File: config.mk
export PLATFORM = ihp-sg13g2
export DESIGN_NAME = apb_master_bridge
export DESIGN_NICKNAME = d
export VERILOG_FILES = /design/src/rtl/apb_master_bridge.sv
export SDC_FILE = /design/constraint.sdc
export NUM_CORES = 1
export LEC_CHECK = 0
export BUFFER_PORTS_ARGS = -buffer_cell sg13g2_buf_2
export CAP_MARGIN = 15
export CORE_ASPECT_RATIO = 2
export CORE_UTILIZATION = 45
export CTS_BUF_LIST = sg13g2_buf_8
export CTS_CLUSTER_SIZE = 7
export DETAILED_ROUTE_END_ITERATION = 12
export HOLD_SLACK_MARGIN = 0.12
export PLACE_DENSITY = 0.78
export SYNTH_ARGS = -nofsm -noshare
export SYNTH_HDL_FRONTEND = slang
export SYNTH_SLANG_ARGS = --single-unit
export TNS_END_PERCENT = 30
File: constraint.sdc
create_clock -name PCLK -period 1.2 [get_ports PCLK]
set_clock_uncertainty 0.1 [all_clocks]
set_input_delay 0.06 -clock PCLK [delete_from_list [all_inputs] [get_ports PCLK]]
set_output_delay 0.06 -clock PCLK [all_outputs]
set_load 0.01 [all_outputs]
File: src/rtl/apb_master_bridge.sv
// rtl/apb_master_bridge.sv - APB requester bridging a valid/ready command stream to APB transfers
//
// Purpose:
//   Accepts one command at a time (addr, write, wdata, wait) and runs it as an
//   APB SETUP/ACCESS transfer. PREADY wait states are honoured. An ACCESS phase
//   that stays not-ready for TIMEOUT_CYC cycles is aborted with an error
//   response. TIMEOUT_CYC=0 disables the timeout. Each completed or aborted
//   transfer returns one response (rdata, err) on a valid/ready port.
//
// Ports:
//   PCLK, PRESET          clock (rising edge) and synchronous active-low reset
//   cmd_valid/cmd_ready   command handshake; cmd_write, cmd_addr, cmd_wdata, cmd_wait
//   rsp_valid/rsp_ready   response handshake; rsp_rdata, rsp_err
//   PSEL, PENABLE, PWRITE, PADDR, PWDATA, PWAIT    APB request outputs (registered)
//   PREADY, PRDATA        APB completion inputs from the slave

module apb_master_bridge #(
    parameter int ADDR_W      = 8,
    parameter int DATA_W      = 32,
    parameter int WAIT_W      = 4,
    parameter int TIMEOUT_CYC = 16
) (
    input  logic              PCLK,
    input  logic              PRESET,

    input  logic              cmd_valid,
    output logic              cmd_ready,
    input  logic              cmd_write,
    input  logic [ADDR_W-1:0] cmd_addr,
    input  logic [DATA_W-1:0] cmd_wdata,
    input  logic [WAIT_W-1:0] cmd_wait,

    output logic              rsp_valid,
    input  logic              rsp_ready,
    output logic [DATA_W-1:0] rsp_rdata,
    output logic              rsp_err,

    output logic              PSEL,
    output logic              PENABLE,
    output logic              PWRITE,
    output logic [ADDR_W-1:0] PADDR,
    output logic [DATA_W-1:0] PWDATA,
    output logic [WAIT_W-1:0] PWAIT,
    input  logic              PREADY,
    input  logic [DATA_W-1:0] PRDATA
);

    // The counter only ever needs to reach TIMEOUT_CYC-1.
    localparam int CNT_W = (TIMEOUT_CYC > 1) ? $clog2(TIMEOUT_CYC) : 1;
    localparam bit TO_EN = (TIMEOUT_CYC != 0);
    localparam logic [CNT_W-1:0] CNT_LAST = TO_EN ? CNT_W'(TIMEOUT_CYC - 1) : '0;

    typedef enum logic [1:0] {
        ST_IDLE   = 2'd0,
        ST_SETUP  = 2'd1,
        ST_ACCESS = 2'd2
    } state_t;

    state_t            state_q;
    logic              psel_q;
    logic              penable_q;
    logic              pwrite_q;
    logic [ADDR_W-1:0] paddr_q;
    logic [DATA_W-1:0] pwdata_q;
    logic [WAIT_W-1:0] pwait_q;
    logic              rsp_valid_q;
    logic [DATA_W-1:0] rsp_rdata_q;
    logic              rsp_err_q;
    logic [CNT_W-1:0]  cnt_q;
    logic [CNT_W-1:0]  cnt_d;
    logic              timeout_hit;
    logic              cmd_fire;
    logic              rsp_fire;

    // A new command may be taken while the previous response is being consumed
    // on the same edge; otherwise the single response slot would be overwritten.
    assign cmd_ready = (state_q == ST_IDLE) && (!rsp_valid_q || rsp_ready);
    assign cmd_fire  = cmd_valid && cmd_ready;
    assign rsp_fire  = rsp_valid_q && rsp_ready;

    always_comb begin
        timeout_hit = 1'b0;
        cnt_d       = cnt_q;
        if (TO_EN) begin
            timeout_hit = (cnt_q == CNT_LAST);
            cnt_d       = cnt_q + 1'b1;
        end
    end

    always_ff @(posedge PCLK) begin
        if (!PRESET) begin
            state_q     <= ST_IDLE;
            psel_q      <= 1'b0;
            penable_q   <= 1'b0;
            pwrite_q    <= 1'b0;
            paddr_q     <= '0;
            pwdata_q    <= '0;
            pwait_q     <= '0;
            rsp_valid_q <= 1'b0;
            rsp_rdata_q <= '0;
            rsp_err_q   <= 1'b0;
            cnt_q       <= '0;
        end else begin
            if (rsp_fire) begin
                rsp_valid_q <= 1'b0;
            end

            unique case (state_q)
                ST_IDLE: begin
                    if (cmd_fire) begin
                        state_q   <= ST_SETUP;
                        psel_q    <= 1'b1;
                        penable_q <= 1'b0;
                        pwrite_q  <= cmd_write;
                        paddr_q   <= cmd_addr;
                        // Reads drive zero on PWDATA rather than stale bus data.
                        pwdata_q  <= cmd_write ? cmd_wdata : '0;
                        pwait_q   <= cmd_wait;
                        cnt_q     <= '0;
                    end
                end

                ST_SETUP: begin
                    state_q   <= ST_ACCESS;
                    penable_q <= 1'b1;
                    cnt_q     <= '0;
                end

                ST_ACCESS: begin
                    if (PREADY) begin
                        state_q     <= ST_IDLE;
                        psel_q      <= 1'b0;
                        penable_q   <= 1'b0;
                        rsp_valid_q <= 1'b1;
                        rsp_err_q   <= 1'b0;
                        rsp_rdata_q <= pwrite_q ? '0 : PRDATA;
                    end else if (timeout_hit) begin
                        // Slave never answered: release the bus and report an abort.
                        state_q     <= ST_IDLE;
                        psel_q      <= 1'b0;
                        penable_q   <= 1'b0;
                        rsp_valid_q <= 1'b1;
                        rsp_err_q   <= 1'b1;
                        rsp_rdata_q <= '0;
                    end else begin
                        cnt_q <= cnt_d;
                    end
                end

                default: begin
                    state_q   <= ST_IDLE;
                    psel_q    <= 1'b0;
                    penable_q <= 1'b0;
                end
            endcase
        end
    end

    assign PSEL      = psel_q;
    assign PENABLE   = penable_q;
    assign PWRITE    = pwrite_q;
    assign PADDR     = paddr_q;
    assign PWDATA    = pwdata_q;
    assign PWAIT     = pwait_q;
    assign rsp_valid = rsp_valid_q;
    assign rsp_rdata = rsp_rdata_q;
    assign rsp_err   = rsp_err_q;

endmodule
* Yosys cells after proc, flatten, opt, wreduce, memory -nomap -nowiden
Cells that the tools add are included.
** Cells by class
- $add $sub $neg :: 1
- $mul :: 0
- Div/mod/pow operators :: 0
- $lt $le $gt $ge :: 0
- Eq/ne operators :: 7
- Shift-type cells :: 0
- Mux-type cells :: 24
- Bitwise gates (word level) :: 1
- Reductions and logical operators :: 13
** Operators by type and width (count)
- 32-bit 2-to-1 mux :: 4
- 4-bit 2-to-1 mux :: 3
- 4-bit case mux with 3 select lines :: 1
- 1-bit 2-to-1 mux :: 10
- 2-bit 2-to-1 mux :: 3
- 2-bit != test, second input constant :: 3
- 1-bit case mux with 3 select lines :: 2
- 2-bit case mux with 3 select lines :: 1
- 2-bit AND reduction :: 3
- 4-bit by 1-bit adder with 4-bit output, second input constant :: 1
- 4-bit == test, second input constant :: 1
- 4-bit AND reduction :: 1
- 1-bit logical AND :: 3
- 3-bit != test, second input constant :: 1
- 3-bit AND reduction :: 1
- 3-bit nonzero test :: 1
- 2-bit by 1-bit == test with 1-bit output, second input constant :: 1
- 2-bit == test, second input constant :: 1
- 2-bit logical NOT :: 1
- 2-bit nonzero test :: 1
- 1-bit logical NOT :: 1
- 1-bit logical OR :: 1
- 1-bit inverter :: 1
** Word-level totals
- Register bits :: 87
- Bits in latches :: 0
- RAM bits :: 0
- Bits in read-only memories :: 0
- Input bits :: 82
- Output and inout bits :: 82
- Word-level logic and storage cells :: 57
- Memories kept :: 0

* Depth between registers and ports, before layout
Gate-level depths: netlist (run 1).
- Depth after elaboration :: 6
- Mapped depth :: 7
- Gate-level depth less buffers :: 4

* Least setup slack after synthesis (run 1)
OpenSTA, ideal clock, no wires.
- Kind :: reg2reg
- Start point :: register, netlist name PENABLE
- End point :: register pwdata_q[26] (netlist: PWDATA[26])
- Setup time :: 126 ps
- Data arrival time :: 853 ps
- Data required time :: 974 ps
- Setup slack :: 121 ps
- Cell stages (with the launch flop) :: 8
- Buffers on the path :: 3
- Period minus slack after synthesis :: 1079 ps
- Path through :: dfrbpq_1 buf_8 nor2_1 and3_1 buf_8 buf_8 nand3_1 a21oi_1
** RTL lines
- to (signal assigned) :: RTL line 117 : pwdata_q <= cmd_write ? cmd_wdata : '0;
- to (decl) :: RTL line 64 : logic [DATA_W-1:0] pwdata_q;

* Worst setup path in the final report (run 1)
- Start point :: register cnt_q[0]
- End point :: register rsp_rdata_q[11] (netlist: rsp_rdata[11])
** On the way
- Cells in the longest elaborated chain, start to end :: 3
** RTL lines
- from (decl) :: RTL line 69 : logic [CNT_W-1:0] cnt_q;
- from (signal assigned) :: RTL line 146 : cnt_q <= cnt_d;
- 4-bit == test :: RTL line 85 : timeout_hit = (cnt_q == CNT_LAST);
- 2-bit nonzero test (no line)
- 2-bit AND reduction (no line)
- to (signal assigned) :: RTL line 136 : rsp_rdata_q <= pwrite_q ? '0 : PRDATA;
- to (decl) :: RTL line 67 : logic [DATA_W-1:0] rsp_rdata_q;
No other way between the ends.
A chain may end at the register's enable or synchronous reset.

==> flow_summary.json, run 1 <==
{
  "status": "finished with violations",
  "violations": "max-fanout violations",
  "core_area_sq_mm": 0.0154,
  "grt_first_pass_wirelength_microns": 32000,
  "initialDrtViolationCount": 283,
  "viasPerCell": 5.50,
  "seqPwrFrac_pct": 61.5,
  "synth.top_cell.area_share_pct": 59.4,
  "netSwitchingPower_mw": 1.13,
  "drv_fanout": 1,
  "post_drt_wl_per_cell_microns": 26.3,
  "grtUsageTotal_pct": 11.2,
  "die_h_microns": 213,
  "cts_tree": "built",
  "initial_utilization_pct": 46.2,
  "synth_cell_types": 23,
  "clk_pin_slew_ps": 30,
  "min_path_type": "primary input to flip-flop",
  "multi_input_area_sq_mm": 0.00237,
  "slew_headroom_pct": 86.7,
  "row_count": 46,
  "fmax_mhz": 864,
  "ys_seq_elements": 86,
  "p_total_mw": 6.55,
  "hpwl_microns": 14200,
  "slowest_delay_ps": 190,
  "post-route-drc-count": 0,
  "rsz0062_at_grt": "true",
  "crit_fanout": 8,
  "critPathKind": "flip-flop to flip-flop",
  "final_common_cell": "buf_2",
  "pin_count": 164,
  "syn_area_sq_mm": 0.00709,
  "vias": 4403,
  "p_sw_share_pct": 17.3,
  "cp-start-kind": "flip-flop",
  "n_fill_cell": 600,
  "cellLeakagePower_nw": 365,
  "ctsHtreeMaxLevel": 4,
  "setup.worst_path.end_class": "flip-flop",
  "overflow": 0,
  "regArea_sq_mm": 0.00421,
  "port_buffers": 163,
  "crit_path_cell_trace": "nand4_1, a21oi_2, buf_8, buf_2, nand3_1, o21ai_1",
  "clockPowerShare_pct": 28.0,
  "die_x_microns": 124,
  "grt_pass1_vias": 4348,
  "syn_avg_cell_area_sq_um": 17.6,
  "required_ps": 1200,
  "place.gp.congestion": 0.593,
  "yosys.area.top_type": "dfrbpq_1",
  "slowest_stage": "dfrbpq_1",
  "final_cell_mix": "buf_2, nand2_1, dlygate4sd3_1, tiehi, dfrbpq_1",
  "p_comb_share_pct": 10.5,
  "antenna_cells": 0,
  "power_density_mw_per_mm2": 582,
  "period_needed_ps": 1160,
  "clock_latency_ps": 230,
  "period_share_pct": 96.4,
  "cts_sinks": 86,
  "drv_slew": 0,
  "grt_max_degree": 17,
  "n_tap_cell": 0,
  "yosys-top-cells-area": "dfrbpq_1, nand2_1, nand3_1",
  "worst_slew_pin_slew_ps": 334,
  "fin_cells": 800,
  "numPlacedInstances": 680,
  "area_growth_pct": 58.8,
  "ir_drop_mv": 7.65,
  "ant_nets": 0,
  "fin_nets": 874,
  "arrival_ps": 1150,
  "p_int_mw": 5.42,
  "clockBufferDepth": 2,
  "setup_viol": 0,
  "grt_antenna_before_repair": 0,
  "wl_microns": 21000,
  "fp.dieArea_sq_mm": 0.0263,
  "yosysWarnings": 1,
  "r2r_setup_slack_ps": 40,
  "hold_viol": 0,
  "clock-root-buffer": "buf_8",
  "synthCells": 403,
  "yosysSeqAreaShare_pct": 59.4,
  "first_pass_iters": 5,
  "cts-buffers-inserted": 17,
  "max-cap-violations": 0,
  "fin_setup_tns_ps": 0,
  "drive_above_1_share_pct": 26.6
}
## flip-flops by register name, indices dropped and copies added, names as in the netlist
register,cells
PWDATA,32
rsp_rdata,32
PADDR,8
PWAIT,4
cnt_q,4
PENABLE,1
PSEL,1
PWRITE,1
rsp_err,1
rsp_valid,1
state_q,1
## cell type report
class / count / share of cell area [%]
clock buffers: 17 / 3.56
tie cells: 86 / 5.54
repair buffers: 319 / 31.5
clock inverters: 10 / 0.483
multi-input cells: 274 / 21.1
inverters: 8 / 0.387
flip-flops and latches: 86 / 37.4
## layer usage
metal	wire [microns]	up-vias	track usage [%]	part of all wire (%)
Metal1	-	2147	-	-
Metal2	11300	2060	31.3	54
Metal3	8550	196	15.2	41
Metal4	1150	0	0.467	5.5
Metal5	0	-	0	0
## power by group through the flow
stage	combinational [mW]	sequential [mW]	clock, mW
after global routing	0.744	4.03	1.96
after global placement	0.463	4.06	0
final	0.690	4.03	1.83
after CTS	0.652	4.03	1.84
after floorplan	0.245	4.07	0
after detailed placement	0.475	4.06	0
## what timing repair did
| action | 4_1_cts | 5_1_grt |
|---|---|---|
| resized for setup | 1 | 14 |
| hold buffers | 90 | 0 |
| setup buffers | 0 | 3 |
| setup endpoints to repair | 1 | 60 |
| pin swaps | 0 | 4 |
| endpoints found under the hold margin | 84 | 0 |
## metrics by stage
stage | setup slack (ps) | instance area (sq um) | hold slack (ps) | util (%)
final | 42.8 | 11300 | 152 | 73.3
after global routing | -25.0 | 11300 | 143 | 73.3
after CTS | 3.20 | 11200 | 125 | 72.9
after detailed placement | 11.3 | 9260 | 129 | 60.3
after global placement | 42.9 | 9260 | 126 | 60.3
after floorplan | 121 | 7710 | 58.8 | -
## cell families (layout without fill, tap and decap cells)
| logic type | after synthesis | in the layout | share of synthesized area, % |
|---|---|---|---|
| AOI/OAI and AO/OA | 94 | 94 | 12.1 |
| buffers and inverters | 42 | 354 | 7.32 |
| DFF | 86 | 86 | 59.4 |
| other | 1 | 86 | 0.102 |
| and+or+nand+nor | 180 | 180 | 21.1 |
## final timing paths
kind,to,start,cells past startpoint
max,rsp_rdata[11],cnt_q[0],6
max reg2reg,rsp_rdata[11],cnt_q[0],6
min,PADDR[7],PRESET,4
min reg2reg,PWDATA[11],PWDATA[11],2
## Yosys cell counts
cell type / count
nand2b_1: 3
buf_2: 6
tiehi: 1
buf_8: 12
nor3_1: 3
or4_1: 1
inv_1: 8
nand2_1: 91
a21oi_2: 1
buf_4: 3
and2_1: 2
nand4_1: 1
and3_1: 3
o21ai_1: 42
nor2_1: 4
nor3_2: 1
a21oi_1: 50
buf_1: 13
nand3_1: 66
a22oi_1: 1
dfrbpq_1: 86
nor2b_1: 3
nand3b_1: 2
## worst max-delay path: cells and delay by family (launching register included)
kind | cells | cell delay (ps)
flops | 1 | 190
simple gates | 2 | 280
buf+inv | 2 | 230
compound gates | 2 | 210
(Power assumes the default switching activity.)
==> run 2: changes to the inputs <==
- SETUP_SLACK_MARGIN: unset -> 0.1
==> flow_summary.json, run 2 (synthesis gave the netlist of run 1 again) <==
{
  "p_total_mw": 6.61,
  "ctsHtreeMaxLevel": 4,
  "status": "finished with violations",
  "drive_above_1_share_pct": 27.5,
  "fmax_mhz": 869,
  "min_path_type": "primary input to flip-flop",
  "pin_count": 164,
  "die_x_microns": 124,
  "hp-start": "PRESET",
  "grt_max_degree": 17,
  "arrival_ps": 1130,
  "violations": "max-fanout violations",
  "port_buffers": 163,
  "crit_fanout": 8,
  "period_share_pct": 95.9,
  "r2r_setup_slack_ps": 50,
  "cp_num_buf_inv": 2,
  "fp.dieArea_sq_mm": 0.0263,
  "crit_path_cell_trace": "nand4_1, a21oi_2, buf_8, buf_16, nand3_1, o21ai_1",
  "area_growth_pct": 63.5,
  "ant_nets": 0,
  "core_area_sq_mm": 0.0154,
  "cellLeakagePower_nw": 358,
  "grtUsageTotal_pct": 11.3,
  "post-place-ws_ps": 11.3,
  "cts-buffers-inserted": 17,
  "fin_nets": 886,
  "overflow": 0,
  "initial_utilization_pct": 46.2,
  "period_needed_ps": 1150,
  "ir_drop_mv": 5.80,
  "max-cap-violations": 0,
  "power_density_mw_per_mm2": 570,
  "cts_sinks": 86,
  "grt_first_pass_wirelength_microns": 32100,
  "drv_fanout": 1,
  "required_ps": 1180,
  "post-route-drc-count": 0,
  "numPlacedInstances": 680,
  "final_common_cell": "buf_2",
  "n_fill_cell": 553,
  "final_cell_mix": "buf_2, nand2_1, dlygate4sd3_1, tiehi, dfrbpq_1",
  "cp-start-kind": "flip-flop",
  "hpwl_microns": 14200,
  "fin_setup_tns_ps": 0,
  "hold_viol": 0,
  "antenna_cells": 0,
  "hold_ws_ps": 149,
  "worstReg2RegEnd": "rsp_rdata[14]",
  "fin_ws_ps": 48.9,
  "grt_pass1_vias": 4369,
  "row_count": 46,
  "place_area_sq_mm": 0.00926,
  "clock_latency_ps": 230,
  "setup_viol": 0,
  "place.gp.congestion": 0.593,
  "rsz0062_at_grt": "true",
  "path_depth": 6,
  "fin_cells": 812,
  "grt_antenna_before_repair": 0,
  "cts_tree": "built",
  "slowest_stage": "dfrbpq_1",
  "post_drt_wl_per_cell_microns": 26.7,
  "reg2reg_from": "cnt_q[3]",
  "slew_headroom_pct": 92.4,
  "wl_microns": 21700,
  "die_h_microns": 213,
  "clock-root-buffer": "buf_8",
  "startpoint": "cnt_q[3]",
  "hold_path_depth": 4,
  "critPathKind": "flip-flop to flip-flop",
  "initialDrtViolationCount": 353,
  "viasPerCell": 5.47,
  "n_tap_cell": 0,
  "holdPathEnd": "PWAIT[2]",
  "vias": 4439,
  "worst_slew_pin_slew_ps": 190,
  "slowest_delay_ps": 190,
  "setup.worst_path.end_class": "flip-flop",
  "drv_slew": 0,
  "fin_area_sq_mm": 0.0116,
  "clockBufferDepth": 2,
  "path_delay_family": "simple AND/OR/NAND/NOR gates",
  "first_pass_iters": 4,
  "r2r_cells": 6,
  "clk_pin_slew_ps": 30,
  "fin_util_pct": 75.5
}
==> run 2: changes by cell type in the layout (fill, tap and decap cells not counted), moves of 2 or more <==
| cell | previous run | this run |
|---|---|---|
| buf_4 | 1 | 8 |
| buf_2 | 182 | 174 |
| buf_16 | 0 | 4 |
| buf_1 | 41 | 47 |
| dfrbpq_2 | 1 | 3 |
| buf_8 | 22 | 26 |
| dfrbpq_1 | 85 | 83 |
==> run 2: worst reg2reg max path: cells and delay by family, from the launching register on <==
| kind | cells | stage delay [ps] |
|---|---|---|
| flops | 1 | 190 |
| buf+inv | 2 | 220 |
| simple gates | 2 | 290 |
| compound gates | 2 | 230 |
==> run 2: layer usage <==
layer	vias up	part of all wire (%)	wire [microns]	track usage (%)
Metal5	-	0	0	0
Metal2	2066	53	11600	31.1
Metal1	2171	-	-	-
Metal3	202	40	8620	15.1
Metal4	0	6.9	1490	1.10
==> run 2: what timing repair did <==
item,in CTS,in global routing
resized for setup,16,29
setup buffers,1,15
hold endpoints to repair,84,0
endpoints found under the setup margin,66,83
pin swaps,4,28
hold buffers,89,0
==> run 2: worst max path at each step <==
stage	slack (ps)	endpoint
floorplan	120	PWDATA[26]
global placement	40	PADDR[3]
detailed placement	10	rsp_rdata[17]
CTS	80	rsp_rdata[11]
global route	3	rsp_rdata[25]
finish	50	rsp_rdata[14]
==> run 2: layout make-up <==
cell class	count	area, sq um	area share (%)
clock inverter	10	54.4	0.469
tie	86	624	5.38
clock buffer	17	401	3.46
multi-input combinational	274	2380	20.5
timing repair buffer	331	3880	33.5
inverter	8	43.5	0.375
sequential	86	4220	36.4
==> run 2: power breakdown <==
| part | switching (mW) | internal (mW) |
|---|---|---|
| clock | 0.783 | 1.06 |
| sequential | 0.0336 | 3.99 |
| combinational | 0.335 | 0.404 |
==> run 3: changes to the inputs <==
- BUFFER_PORTS_ARGS: -buffer_cell sg13g2_buf_2 -> unset
- CORE_UTILIZATION: 45 -> 25
- DONT_BUFFER_PORTS: unset -> 1
- PLACE_DENSITY: 0.78 -> unset
==> flow_summary.json, run 3 (synthesis gave the netlist of run 1 again) <==
{
  "regArea_sq_mm": 0.00421,
  "status": "finished with violations",
  "slowest_stage": "dfrbpq_1",
  "arrival_ps": 1120,
  "initial_utilization_pct": 25.5,
  "clock-root-buffer": "buf_8",
  "top_layer_used": "Metal4",
  "numPlacedInstances": 511,
  "violations": "negative hold slack, max-fanout violations",
  "wl_metal3_microns": 8540,
  "clockBufferDepth": 2,
  "die_h_microns": 273,
  "p_total_mw": 6.46,
  "port_buffers": 0,
  "n_fill_cell": 1716,
  "ir_drop_mv": 8.58,
  "clock_latency_ps": 230,
  "critPathKind": "flip-flop to flip-flop",
  "fin_nets": 734,
  "cpMostUsedCell": "buf_8",
  "worst_slew_pin_slew_ps": 215,
  "path_depth": 7,
  "ant_nets": 0,
  "n_tap_cell": 0,
  "hold_viol": 33,
  "crit_fanout": 8,
  "drv_fanout": 1,
  "setup_viol": 0,
  "ctsHtreeMaxLevel": 4,
  "period_share_pct": 93.0,
  "antenna_cells": 0,
  "viasPerCell": 5.29,
  "grtUsageTotal_pct": 6.02,
  "post_drt_wl_per_cell_microns": 28.4,
  "min_path_type": "primary input to flip-flop",
  "fmax_mhz": 896,
  "place.gp.congestion": 0.542,
  "drt-metal2-wl_microns": 10100,
  "vias": 3493,
  "clk_pin_slew_ps": 30,
  "final_common_cell": "dlygate4sd3_1",
  "cts_tree": "built",
  "hold_path_depth": 2,
  "r2r_cells": 7,
  "pin_count": 164,
  "slew_headroom_pct": 91.4,
  "row_count": 62,
  "cts_sinks": 86,
  "grt_pass1_vias": 3556,
  "max-cap-violations": 0,
  "area_growth_pct": 47.1,
  "cp-start-kind": "flip-flop",
  "hold_ws_ps": -153,
  "cts-buffers-inserted": 17,
  "crit_path_cell_trace": "nand4_1, a21oi_2, buf_8, buf_8, buf_4, nand3_1, o21ai_1",
  "core_area_sq_mm": 0.0278,
  "grt_max_degree": 40,
  "fin_cells": 660,
  "hpwl_microns": 13100,
  "overflow": 0,
  "grt_antenna_before_repair": 0,
  "routed-wl-metal4_microns": 74,
  "period_needed_ps": 1120,
  "post-route-drc-count": 0,
  "drive_above_1_share_pct": 8.33,
  "grt_first_pass_wirelength_microns": 27200,
  "wl_microns": 18700,
  "multi_input_area_sq_mm": 0.00236,
  "fin_util_pct": 37.5,
  "path_delay_family": "buffers and inverters",
  "cp_num_buf_inv": 3,
  "power_density_mw_per_mm2": 619,
  "drv_slew": 0,
  "cellLeakagePower_nw": 1160,
  "required_ps": 1210,
  "first_pass_iters": 4,
  "rsz0062_at_grt": "true",
  "final_cell_mix": "dlygate4sd3_1, nand2_1, tiehi, dfrbpq_1, nand3_1",
  "fp.dieArea_sq_mm": 0.0421,
  "setup.worst_path.end_class": "flip-flop",
  "fin_setup_tns_ps": 0,
  "die_x_microns": 154,
  "initialDrtViolationCount": 100,
  "slowest_delay_ps": 180
}
run 3: cell types whose count changed in the layout (fill, tap and decap cells not counted), moves of 3 or more:
| cell | previous run | this run |
|---|---|---|
| buf_4 | 8 | 5 |
| buf_8 | 26 | 33 |
| dlygate4sd3_1 | 89 | 115 |
| buf_2 | 174 | 9 |
| buf_1 | 47 | 32 |
run 3: final timing paths:
check	start	endpoint	slack, ps
setup / recovery	cnt_q[2]	rsp_rdata[8]	80
hold / removal	cmd_write	PWDATA[18]	-150
setup reg to reg	cnt_q[2]	rsp_rdata[8]	80
hold reg to reg	PWDATA[29]	PWDATA[29]	230
run 3: per-stage QoR:
stage	cell area [sq um]	hold WS (ps)	setup WS (ps)
floorplan	7710	58.8	121
global placement	7860	60.2	16.0
detailed placement	7860	63.8	10.5
CTS	10200	-172	90.3
global route	10400	-177	26.6
finish	10400	-153	83.9
run 3: timing repair:
action,in CTS,in global routing
setup buffers,4,3
hold endpoints to repair,86,46
pin swaps,5,20
setup endpoints to repair,50,72
hold buffers,109,6
gates resized for setup,5,20
run 3: layer usage:
layer	vias to the layer above	global-route usage [%]
Metal5	-	0
Metal4	0	0
Metal3	19	9.36
Metal2	1607	15.4
Metal1	1867	-
run 3: report_power, final:
group / internal, mW / switching, mW
logic: 0.312 / 0.239
registers: 3.99 / 0.0625
clock network: 1.06 / 0.798
run 3: cell type report:
cell class / instances / area share (%)
Inverter: 8 / 0.417
Tie cell: 86 / 5.98
Clock inverter: 10 / 0.522
Multi-Input combinational cell: 274 / 22.6
Sequential cell: 86 / 40.4
Clock buffer: 17 / 3.84
Timing Repair Buffer: 179 / 26.2
run 3: worst reg2reg max path: cells and delay by family (launching register included):
kind / cells / stage delay [ps]
simple gates: 2 / 270
compound gates: 2 / 170
flops: 1 / 180
buf+inv: 3 / 280
